===== src/rtl/sort_drain.sv =====
`default_nettype none
// ============================================================================
// Module     : sort_drain
// Description: Reads `size` sorted 32-bit words out of sorter memory and
//              presents them on a valid/ready stream with a last flag.
//              Optional signed ordering monitor: SORT_DRAIN_ORDER_CHECK_EN.
// Revision   : 1.0
// ============================================================================
module sort_drain #(
   parameter int size = 8
) (
   input  logic                      clk,
   input  logic                      rstn,
   input  logic                      start,
   output logic                      rd_en,
   output logic [$clog2(size):0]     rd_addr,
   input  logic [31:0]               sorted_in,
   output logic [31:0]               out_data,
   output logic                      out_valid,
   input  logic                      out_ready,
   output logic                      out_last,
   output logic                      busy,
   output logic                      drain_done,
   output logic                      order_err
);

   localparam int size_addr = $clog2(size);
   localparam logic [size_addr:0] c_last_idx = (size_addr+1)'(size - 1);

   typedef enum logic [2:0] {
      IDLE = 3'd0,
      READ = 3'd1,
      WAIT = 3'd2,
      SEND = 3'd3,
      FIN  = 3'd4
   } state_t;

   state_t               r_state;
   state_t               w_next_state;
   logic [size_addr:0]   r_idx;
   logic [size_addr:0]   w_next_idx;
   logic [31:0]          r_out_data;
   logic                 w_accept_start;
   logic                 w_is_last;

   assign w_accept_start = (r_state == IDLE) && start;
   assign w_is_last      = (r_idx == c_last_idx);

   always_ff @(posedge clk or negedge rstn) begin
      if (!rstn) begin
         r_state    <= IDLE;
         r_idx      <= '0;
         r_out_data <= '0;
      end else begin
         r_state <= w_next_state;
         r_idx   <= w_next_idx;
         if (r_state == WAIT) begin
            r_out_data <= sorted_in;
         end
      end
   end

   always_comb begin
      w_next_state = r_state;
      w_next_idx   = r_idx;
      case (r_state)
         IDLE: begin
            if (start) begin
               w_next_idx   = '0;
               w_next_state = READ;
            end
         end
         READ: w_next_state = WAIT;
         WAIT: w_next_state = SEND;
         SEND: begin
            if (out_ready) begin
               if (w_is_last) begin
                  w_next_state = FIN;
               end else begin
                  w_next_idx   = r_idx + 1'b1;
                  w_next_state = READ;
               end
            end
         end
         FIN:     w_next_state = IDLE;
         default: w_next_state = IDLE;
      endcase
   end

   // All handshake outputs decode straight from the state register.
   assign rd_en      = (r_state == READ);
   assign rd_addr    = r_idx;
   assign out_data   = r_out_data;
   assign out_valid  = (r_state == SEND);
   assign out_last   = (r_state == SEND) && w_is_last;
   assign busy       = (r_state != IDLE);
   assign drain_done = (r_state == FIN);

`ifdef SORT_DRAIN_ORDER_CHECK_EN
   logic r_order_err;

   // r_out_data still holds the previously sent word while WAIT captures the next.
   always_ff @(posedge clk or negedge rstn) begin
      if (!rstn) begin
         r_order_err <= 1'b0;
      end else if (w_accept_start) begin
         r_order_err <= 1'b0;
      end else if ((r_state == WAIT) && (r_idx != '0) &&
                   ($signed(r_out_data) > $signed(sorted_in))) begin
         r_order_err <= 1'b1;
      end
   end

   assign order_err = r_order_err;
`else
   logic w_unused_accept;
   assign w_unused_accept = w_accept_start;
   assign order_err       = 1'b0;
`endif

endmodule
`default_nettype wire


===== config.mk =====
export PLATFORM = asap7
export DESIGN_NAME = sort_drain
export DESIGN_NICKNAME = d
export VERILOG_FILES = /design/src/rtl/sort_drain.sv
export SDC_FILE = /design/constraint.sdc
export NUM_CORES = 1
export LEC_CHECK = 0
export ABC_AREA = 1
export BUFFER_PORTS_ARGS = -buffer_cell BUFx4_ASAP7_75t_R
export CAP_MARGIN = 20
export CORE_UTILIZATION = 45
export CORNER = TC
export DETAILED_ROUTE_END_ITERATION = 12
export PLACE_DENSITY_LB_ADDON = 0.08
export REMOVE_ABC_BUFFERS = 1
export SYNTH_ARGS = -nofsm -noshare
export SYNTH_HDL_FRONTEND = slang
export SYNTH_SLANG_ARGS = --single-unit

===== constraint.sdc =====
# times in ps, capacitances in fF
create_clock -name clk -period 270 [get_ports clk]
set_input_delay 27 -clock clk [delete_from_list [all_inputs] [get_ports clk]]
set_output_delay 27 -clock clk [all_outputs]
set_load 3 [all_outputs]

==> flow_summary.toml, run 1 <==
[run_status]
status = "completed"

[routing]
first_pass_iters = 2
drt_iter0_drc = 52
vias = 2176
wl_per_cell_um = 1.365
drc_errors = 0
final_antenna_net_count = 0
via_per_inst = 5.193
routed_wl_um = 572

[synth]
yosysTopAreaCell = "DFFASRHQNx1"
netlist_top_cells_count = "39 x DFFASRHQNx1, 39 x NOR2x1, 37 x INVx1"
synthTopCellsByArea = "DFFASRHQNx1 50%, NOR2x1 12%, AO21x2 6.9%"
synthesis.instances = 198
yosysSeqAreaShare = 0.5017
synth_seq_cells = 39
synth_top_area_frac = 0.5017
netlist_area_um2 = 29.47
synth-main-ff-cell = "DFFASRHQNx1"
yosysWarnings = 1
netlist-cell-type-count = 29
avgSynthCellArea_um2 = 0.1488
async_flop_share = 1.000

[cells_and_area]
drive_above_1_share = 0.4737
final_area_um2 = 43.94
diodes = 0
syn2layout_area_growth_pct = 49.13
nets = 396
fin_util = 0.6975

[hold_path]
hold_class = "input pin to flip-flop"

[critical_path]
cp_max_fo = 3
cp_top_family = "flip-flops"
crit_path_max_incr_delay_ps = 77
worstPathBufferInverterCount = 3
critPathSlowestCell = "DFFASRHQNx1"
crit_chain = "NOR2x2 > NAND3x1 > INVx2 > NAND2x2 > INVx1 > BUFx4f"
critPathArrivalTime_ps = 231
worstPathRequired_ps = 243
crit_path_end_kind = "primary output"
crit_type = "flip-flop to primary output"
critPathLaunchType = "flip-flop"

[timing]
clock_skew_ps = 5.061
finalCriticalPeriod_ps = 257.9
fin_crit_sh = 0.9553
slew_headroom = 0.6969
tightest_slew_ps = 97.01
slew_violations = 0
holdWs_ps = 6.620
fmax_mhz = 3877
hold_viol = 0
setup_violations = 0

[power_and_ir_drop]
sw_frac_of_total = 0.4098
pwr-share-seq = 0.302
power_mw = 1.108
p_per_area_mw_per_mm2 = 25210
pwr-share-comb = 0.604
netSwitchingPower_mw = 0.4540
internal-power_mw = 0.6539
peakVddDrop_v = 0.006629
power.leakage_nw = 32.20
p_clk_frac = 0.094

[clock_tree]
path_clk_slew_ps = 35
root_buffer = "BUFx2"
cts_tree = "done"
cts-buffers-inserted = 5
cts.path.max_buffers = 2
clk_latency_ps = 54
numClockSinks = 39
cts_max_level = 2

[floorplan]
ios = 78
fp.dieH_um = 10.09
die_width_um = 10.09
die_area_um2 = 101.8
core-area_um2 = 63.00
start_util = 0.4677
fp-row-count = 29

[global_routing]
grt_max_degree = 49
grt_pass1_wl_um = 942
grt_usage = 0.07179
grt_pass1_vias = 2239
gr-total-overflow = 0

[flow_run]
drv_cap = 0

[placed_design]
dp_hpwl_um = 405.9
dpl-instance-area_um2 = 39.51
gp_congestion = 0.4965
io_buffers = 76
## power groups by stage
stage	clock network, mW	logic (mW)	registers [mW]
global route	0.110	0.701	0.340
detailed placement	0	0.633	0.350
finish	0.104	0.669	0.335
floorplan	0	0.428	0.351
CTS	0.106	0.671	0.335
global placement	0	0.627	0.350
## registers in the layout, summed over array words and instances (netlist names)
| name | count |
|---|---|
| out_data | 32 |
| r_state | 3 |
| rd_addr | 4 |
## area by class of cell
class | instances | area (um2)
flip-flops and latches | 39 | 14.78
fillers | 344 | 19.06
inverters | 41 | 1.939
clock buffers | 7 | 0.7436
multi-input cells | 106 | 11.17
clock inverters | 1 | 0.07290
well taps | 58 | 1.691
repair buffers | 127 | 11.80
tie cells | 40 | 1.750
## stage by stage
stage               TNS (ps)  std cells  worst slack, ps
floorplan              -1251        226           -41.14
global placement           0        365            28.06
detailed placement         0        365            23.02
CTS                        0        415            1.722
global route         -0.2108        419          -0.2108
finish                     0        419            12.07
## tightest hold or removal path, delay by kind of cell
family | cells | cell delay (ps)
buffers and inverters | 1 | 21
AND/OR/NAND/NOR | 1 | 12
AO/OA/AOI/OAI | 1 | 19
## worst paths after layout
kind | endpoint | cells after the start | from | slack [ps]
max | out_last | 6 | rd_addr[0] | 12
min | r_state[0] | 3 | out_ready | 7
max reg2reg | out_data[6] | 7 | r_state[2] | 18
min reg2reg | rd_addr[3] | 2 | rd_addr[3] | 74
max in group asynchronous | out_data[22] | 3 | rstn | 224
min in group asynchronous | out_data[1] | 3 | rstn | 14
## cell families after synthesis
logic type             after synthesis  share of synthesized area
buffers and inverters               51                     0.1183
AOI/OAI and AO/OA                   44                     0.1499
and+or+nand+nor                     62                     0.2271
DFF                                 39                     0.5017
other                                2                   0.002969
## per-layer routing
metal / part of all wire / GRT usage / wire (um) / up-vias
M5: 0.077 / 0.03550 / 44 / 0
M2: 0.35 / 0.1423 / 199 / 1122
M6: 0 / 0 / 0 / 0
M3: 0.47 / 0.1426 / 269 / 130
M4: 0.10 / 0.03366 / 58 / 47
M1: - / - / - / 877
M7: 0 / 0 / 0 / -
## cell usage in the layout, fill, tap and decap left out
cell | netlist | layout
BUFx4 | 0 | 75
BUFx2 | 1 | 39
DFFASRHQNx1 | 39 | 39
TIEHIx1 | 1 | 39
NOR2x1 | 39 | 38
INVx1 | 37 | 36
AO21x2 | 20 | 20
BUFx3 | 2 | 16
AO21x1 | 15 | 15
NAND2x1 | 6 | 6
NOR2x2 | 3 | 4
OAI21x1 | 4 | 4
INVx2 | 2 | 3
NAND3x1 | 3 | 3
AOI21x1 | 3 | 3
NAND2x2 | 2 | 2
AND3x1 | 2 | 2
NAND3x2 | 2 | 2
NOR3x1 | 2 | 2
NOR3x2 | 1 | 1
INVx4 | 1 | 1
INVx5 | 1 | 1
AND2x2 | 1 | 1
OAI22x1 | 1 | 1
OR3x1 | 1 | 1
OA21x2 | 1 | 1
TIELOx1 | 1 | 1
BUFx10 | 0 | 1
BUFx8 | 0 | 1
INVx3 | 0 | 1
BUFx4f | 2 | 1
BUFx6f | 2 | 1
## timing repair
action	4_1_cts	5_1_grt
setup buffers	9	3
endpoints found under the hold margin	71	3
hold buffers	33	1
gates resized for setup	2	1
endpoints found under the setup margin	4	3
pin swaps	3	2
cloned	0	0
Power figures use the tool's default switching activity.
==> run 2, diff against run 1 <==
--- a/config.mk
+++ b/config.mk
@@ -8,11 +8,11 @@
 export ABC_AREA = 1
 export BUFFER_PORTS_ARGS = -buffer_cell BUFx4_ASAP7_75t_R
 export CAP_MARGIN = 20
+export CORE_MARGIN = 1
 export CORE_UTILIZATION = 45
 export CORNER = TC
 export DETAILED_ROUTE_END_ITERATION = 12
 export PLACE_DENSITY_LB_ADDON = 0.08
-export REMOVE_ABC_BUFFERS = 1
 export SYNTH_ARGS = -nofsm -noshare
 export SYNTH_HDL_FRONTEND = slang
 export SYNTH_SLANG_ARGS = --single-unit
==> run 2 against run 1 <==
Core utilization up 0.81 points; design area up 1.2%; sequential share of layout area down 0.39 points; global-route usage up 0.19 points; power up 1.1%; setup slack better by 0.32 ps; die area unchanged; final cell count up 0.48%; routed wire length down 0.17%; clock skew about the same; sequential power about the same; critical endpoint is now out_valid; highest routed layer unchanged.
==> flow_summary.toml, run 2 (synthesis results as in run 1) <==
[run_status]
status = "completed"

[placed_design]
dp_hpwl_um = 416.6
gp_congestion = 0.5161
io_buffers = 76
dpl-instance-area_um2 = 39.72

[floorplan]
core-area_um2 = 63.00
die_area_um2 = 101.8
start_util = 0.4677
fp.dieH_um = 10.09
ios = 78
fp-row-count = 29
die_width_um = 10.09

[critical_path]
cp_common_cell = "BUFx3"
critPathArrivalTime_ps = 231
cp_max_fo = 6
critPathLaunchType = "flip-flop"
rrSetupSlack_ps = 26
cp_top_family = "buffers and inverters"
crit_path_end_kind = "primary output"
critPathSlowestCell = "DFFASRHQNx1"
worstPathRequired_ps = 243
crit_type = "flip-flop to primary output"
worstPathBufferInverterCount = 3
crit_path_max_incr_delay_ps = 60
crit_chain = "BUFx3 > NOR3x2 > BUFx3 > BUFx4"

[routing]
first_pass_iters = 2
routed_wl_um = 571
drt_iter0_drc = 52
vias = 2185
wl_per_cell_um = 1.356
drc_errors = 0
via_per_inst = 5.190
final_antenna_net_count = 0

[flow_run]
drv_cap = 0

[cells_and_area]
drive_above_1_share = 0.4793
largest_reg_flops = 32
final_area_um2 = 44.45
nets = 399
syn2layout_area_growth_pct = 50.87
layout_commonest_cell = "BUFx4"
fin_util = 0.7056
most-common-layout-cells = "75 x BUFx4, 40 x BUFx2, 39 x DFFASRHQNx1, 39 x TIEHIx1, 38 x NOR2x1"
diodes = 0

[timing]
fin_crit_sh = 0.9541
finalCriticalPeriod_ps = 257.6
fmax_mhz = 3882
hold_viol = 0
setup_tns_ps = 0
slew_violations = 0
rsz0062_at_grt = "no"
setup_violations = 0
slew_headroom = 0.7019
tightest_slew_ps = 95.39
clock_skew_ps = 5.012

[hold_path]
hold_class = "input pin to flip-flop"

[power_and_ir_drop]
power_mw = 1.120
p_per_area_mw_per_mm2 = 25190
power.leakage_nw = 33.12
peakVddDrop_v = 0.005103

[clock_tree]
root_buffer = "BUFx2"
cts.path.max_buffers = 2
cts_tree = "done"
numClockSinks = 39
cts_max_level = 2
cts-buffers-inserted = 5
path_clk_slew_ps = 33
clk_latency_ps = 51

[global_routing]
grt_pass1_vias = 2239
use_m3 = 0.1495
use_m4 = 0.03244
grt_max_degree = 39
grt.busiest_layer = "M2"
m2_usage = 0.1511
grt_pass1_wl_um = 963
gr-total-overflow = 0
grt_usage = 0.07370
## run 2: layout make-up
type	count	area, um2
Timing Repair Buffer	130	12.22
Inverter	41	1.968
Multi-Input combinational cell	106	11.30
Sequential cell	39	14.78
Fill cell	338	18.55
Clock buffer	7	0.7436
Tie cell	40	1.750
Tap cell	58	1.691
## run 2: path summary, 6_finish.rpt
kind,cells past startpoint,end,startpoint
hold / removal,3,r_state[0],out_ready
setup / recovery,4,out_valid,r_state[1]
max in group asynchronous,4,out_data[6],rstn
min in group asynchronous,3,out_data[9],rstn
setup reg to reg,7,rd_addr[2],r_state[2]
hold reg to reg,2,out_data[5],out_data[5]
## run 2: timing repair
item	CTS	global route
setup endpoints to repair	1	1
endpoints found under the hold margin	69	2
setup buffers	7	6
gates resized for setup	3	4
pin swaps	2	3
hold buffers	33	2
## run 2: layer usage
layer	share of wire	wire length, um
M2	0.36	203
M3	0.48	276
M4	0.10	57
M5	0.058	33
M6	0	0
M7	0	0
## run 2: tightest hold or removal path, stage by stage
cell and delay, ps:
BUFx4 21, NOR2x2 13, AO21x1 19
## run 2: where the power goes
group	total, mW	internal (mW)	switching [mW]
combinational	0.687	0.340	0.347
clock	0.0985	0.0468	0.0517
sequential	0.335	0.277	0.0574
total	1.12	0.664	0.456
## run 2: per-stage QoR
| stage | cells | setup WS, ps | hold WS [ps] |
|---|---|---|---|
| 5_1_grt | 421 | 2.757 | 6.542 |
| 3_5_place_dp | 366 | 28.76 | 49.60 |
| 6_report | 421 | 12.39 | 9.772 |
| 4_1_cts | 413 | 2.220 | 0.3092 |
| 3_3_place_gp | 366 | 28.60 | 49.02 |
| 2_1_floorplan | 236 | 28.90 | 5.837 |
==> run 3, diff against run 2 <==
--- a/config.mk
+++ b/config.mk
@@ -13,6 +13,7 @@
 export CORNER = TC
 export DETAILED_ROUTE_END_ITERATION = 12
 export PLACE_DENSITY_LB_ADDON = 0.08
+export RECOVER_POWER = 25
 export SYNTH_ARGS = -nofsm -noshare
 export SYNTH_HDL_FRONTEND = slang
 export SYNTH_SLANG_ARGS = --single-unit
==> run 3 against run 2 <==
Core utilization about the same; routed wire length unchanged; sequential cell count unchanged; hold slack unchanged; clock skew unchanged; highest routed layer unchanged.
==> flow_summary.toml, run 3 (synthesis results as in run 1) <==
[floorplan]
ios = 78
die_width_um = 10.09
die_area_um2 = 101.8
fp.dieH_um = 10.09
start_util = 0.4677
fp-row-count = 29
core-area_um2 = 63.00

[clock_tree]
cts-buffers-inserted = 5
root_buffer = "BUFx2"
path_clk_slew_ps = 33
numClockSinks = 39
clk_latency_ps = 51
cts.path.max_buffers = 2
cts_tree = "done"
cts_max_level = 2

[critical_path]
reg2reg_depth = 7
critPathLaunchType = "flip-flop"
rrSetupSlack_ps = 26
cp_max_fo = 6
crit_type = "flip-flop to primary output"
crit_path_end_kind = "primary output"
worstPathRequired_ps = 243
timing.rr.start = "r_state[2]"
critPathArrivalTime_ps = 231
reg2reg_to = "rd_addr[2]"

[power_and_ir_drop]
pwr-share-comb = 0.613
pwr-share-seq = 0.299
p_clk_frac = 0.088
p_per_area_mw_per_mm2 = 25200
power_mw = 1.120
power.leakage_nw = 33.07
peakVddDrop_v = 0.005103
netSwitchingPower_mw = 0.4556
internal-power_mw = 0.6639
sw_frac_of_total = 0.4070

[cells_and_area]
drive_above_1_share = 0.4793
most-common-layout-cells = "74 x BUFx4, 41 x BUFx2, 39 x DFFASRHQNx1, 39 x TIEHIx1, 38 x NOR2x1"
nets = 399
final_area_um2 = 44.43
syn2layout_area_growth_pct = 50.77
finalNonFillerCells = 421
largest_reg_flops = 32
diodes = 0
layout_commonest_cell = "BUFx4"

[timing]
setup_violations = 0
clock_skew_ps = 5.012
slew_headroom = 0.4696
rsz0062_at_grt = "no"
setup_tns_ps = 0
hold_viol = 0
tightest_slew_ps = 169.7
fmax_mhz = 3882
fin_crit_sh = 0.9541
slew_violations = 0
finalCriticalPeriod_ps = 257.6
setup_slack_ps = 12.39

[hold_path]
whs_path_depth = 3
min_to = "r_state[0]"
hold_class = "input pin to flip-flop"
hold_start = "out_ready"

[placed_design]
io_buffers = 76
dp_hpwl_um = 416.6
place_inst = 366
place_ws_ps = 28.76
gp_congestion = 0.5161
dpl-instance-area_um2 = 39.72

[routing]
via_per_inst = 5.190
first_pass_iters = 2
wl_per_cell_um = 1.356
final_antenna_net_count = 0
drc_errors = 0
vias = 2185
routed_wl_um = 571
drt_iter0_drc = 52

[flow_run]
drv_cap = 0

[global_routing]
grt_pass1_wl_um = 963
grt_max_degree = 39
grt_pass1_vias = 2239
gr-total-overflow = 0
grt_usage = 0.07370

[run_status]
status = "completed"
==> run 3: changes by cell type in the layout (fill, tap and decap cells not counted) <==
cell,previous run,this run
BUFx2,40,41
BUFx4,75,74
==> run 3: stage by stage <==
stage                     hold WS (ps)    util
after detailed placement         49.60  0.6304
after CTS                       0.3092  0.6922
after global routing             6.542  0.7052
final                            9.772  0.7052
after floorplan                  5.837       -
after global placement           49.02  0.6304
==> run 3: repair_timing <==
action                                  4_1_cts  5_1_grt
gates resized for setup                       3        4
hold buffers                                 33        2
endpoints found under the hold margin        69        2
endpoints found under the setup margin        1        1
gates cloned                                  0        0
setup buffers                                 7        6
pin swaps                                     2        3
==> run 3: layout make-up <==
type	count	area (um2)
Clock buffer	7	0.7436
Sequential cell	39	14.78
Inverter	41	1.968
Timing Repair Buffer	130	12.19
Fill cell	339	18.57
Multi-Input combinational cell	106	11.30
Tie cell	40	1.750
Tap cell	58	1.691
==> run 3: worst max path at each step <==
stage	from	end	slack [ps]	depth (start not counted)
6_report	r_state[1]	out_valid	12	4
2_1_floorplan	r_state[0]	out_data[0]	29	6
3_3_place_gp	rd_addr[1]	out_last	29	6
4_1_cts	rd_addr[2]	out_last	2	6
5_1_grt	rd_addr[0]	out_last	3	6
3_5_place_dp	r_state[2]	rd_addr[2]	29	6
==> run 3: critical path, cell delays in order (launching register included) <==
cell,delay [ps]
DFFASRHQNx1,60
BUFx3,33
NOR3x2,31
BUFx3,25
BUFx4,27
==> run 3: routing by layer <==
layer / GRT usage / routed length, um / vias to the layer above / share of wire
M1: - / - / 881 / -
M2: 0.1511 / 203 / 1140 / 0.36
M3: 0.1495 / 276 / 122 / 0.48
M4: 0.03244 / 57 / 42 / 0.10
M5: 0.02916 / 33 / 0 / 0.058
M6: 0 / 0 / 0 / 0
M7: 0 / 0 / - / 0
==> run 3: power groups by stage <==
stage                     sequential, mW  clock, mW  combinational, mW
final                              0.335     0.0985              0.686
after global routing               0.340      0.106              0.718
after CTS                          0.334      0.101              0.677
after detailed placement           0.343          0              0.647
after global placement             0.344          0              0.640
after floorplan                    0.342          0              0.487
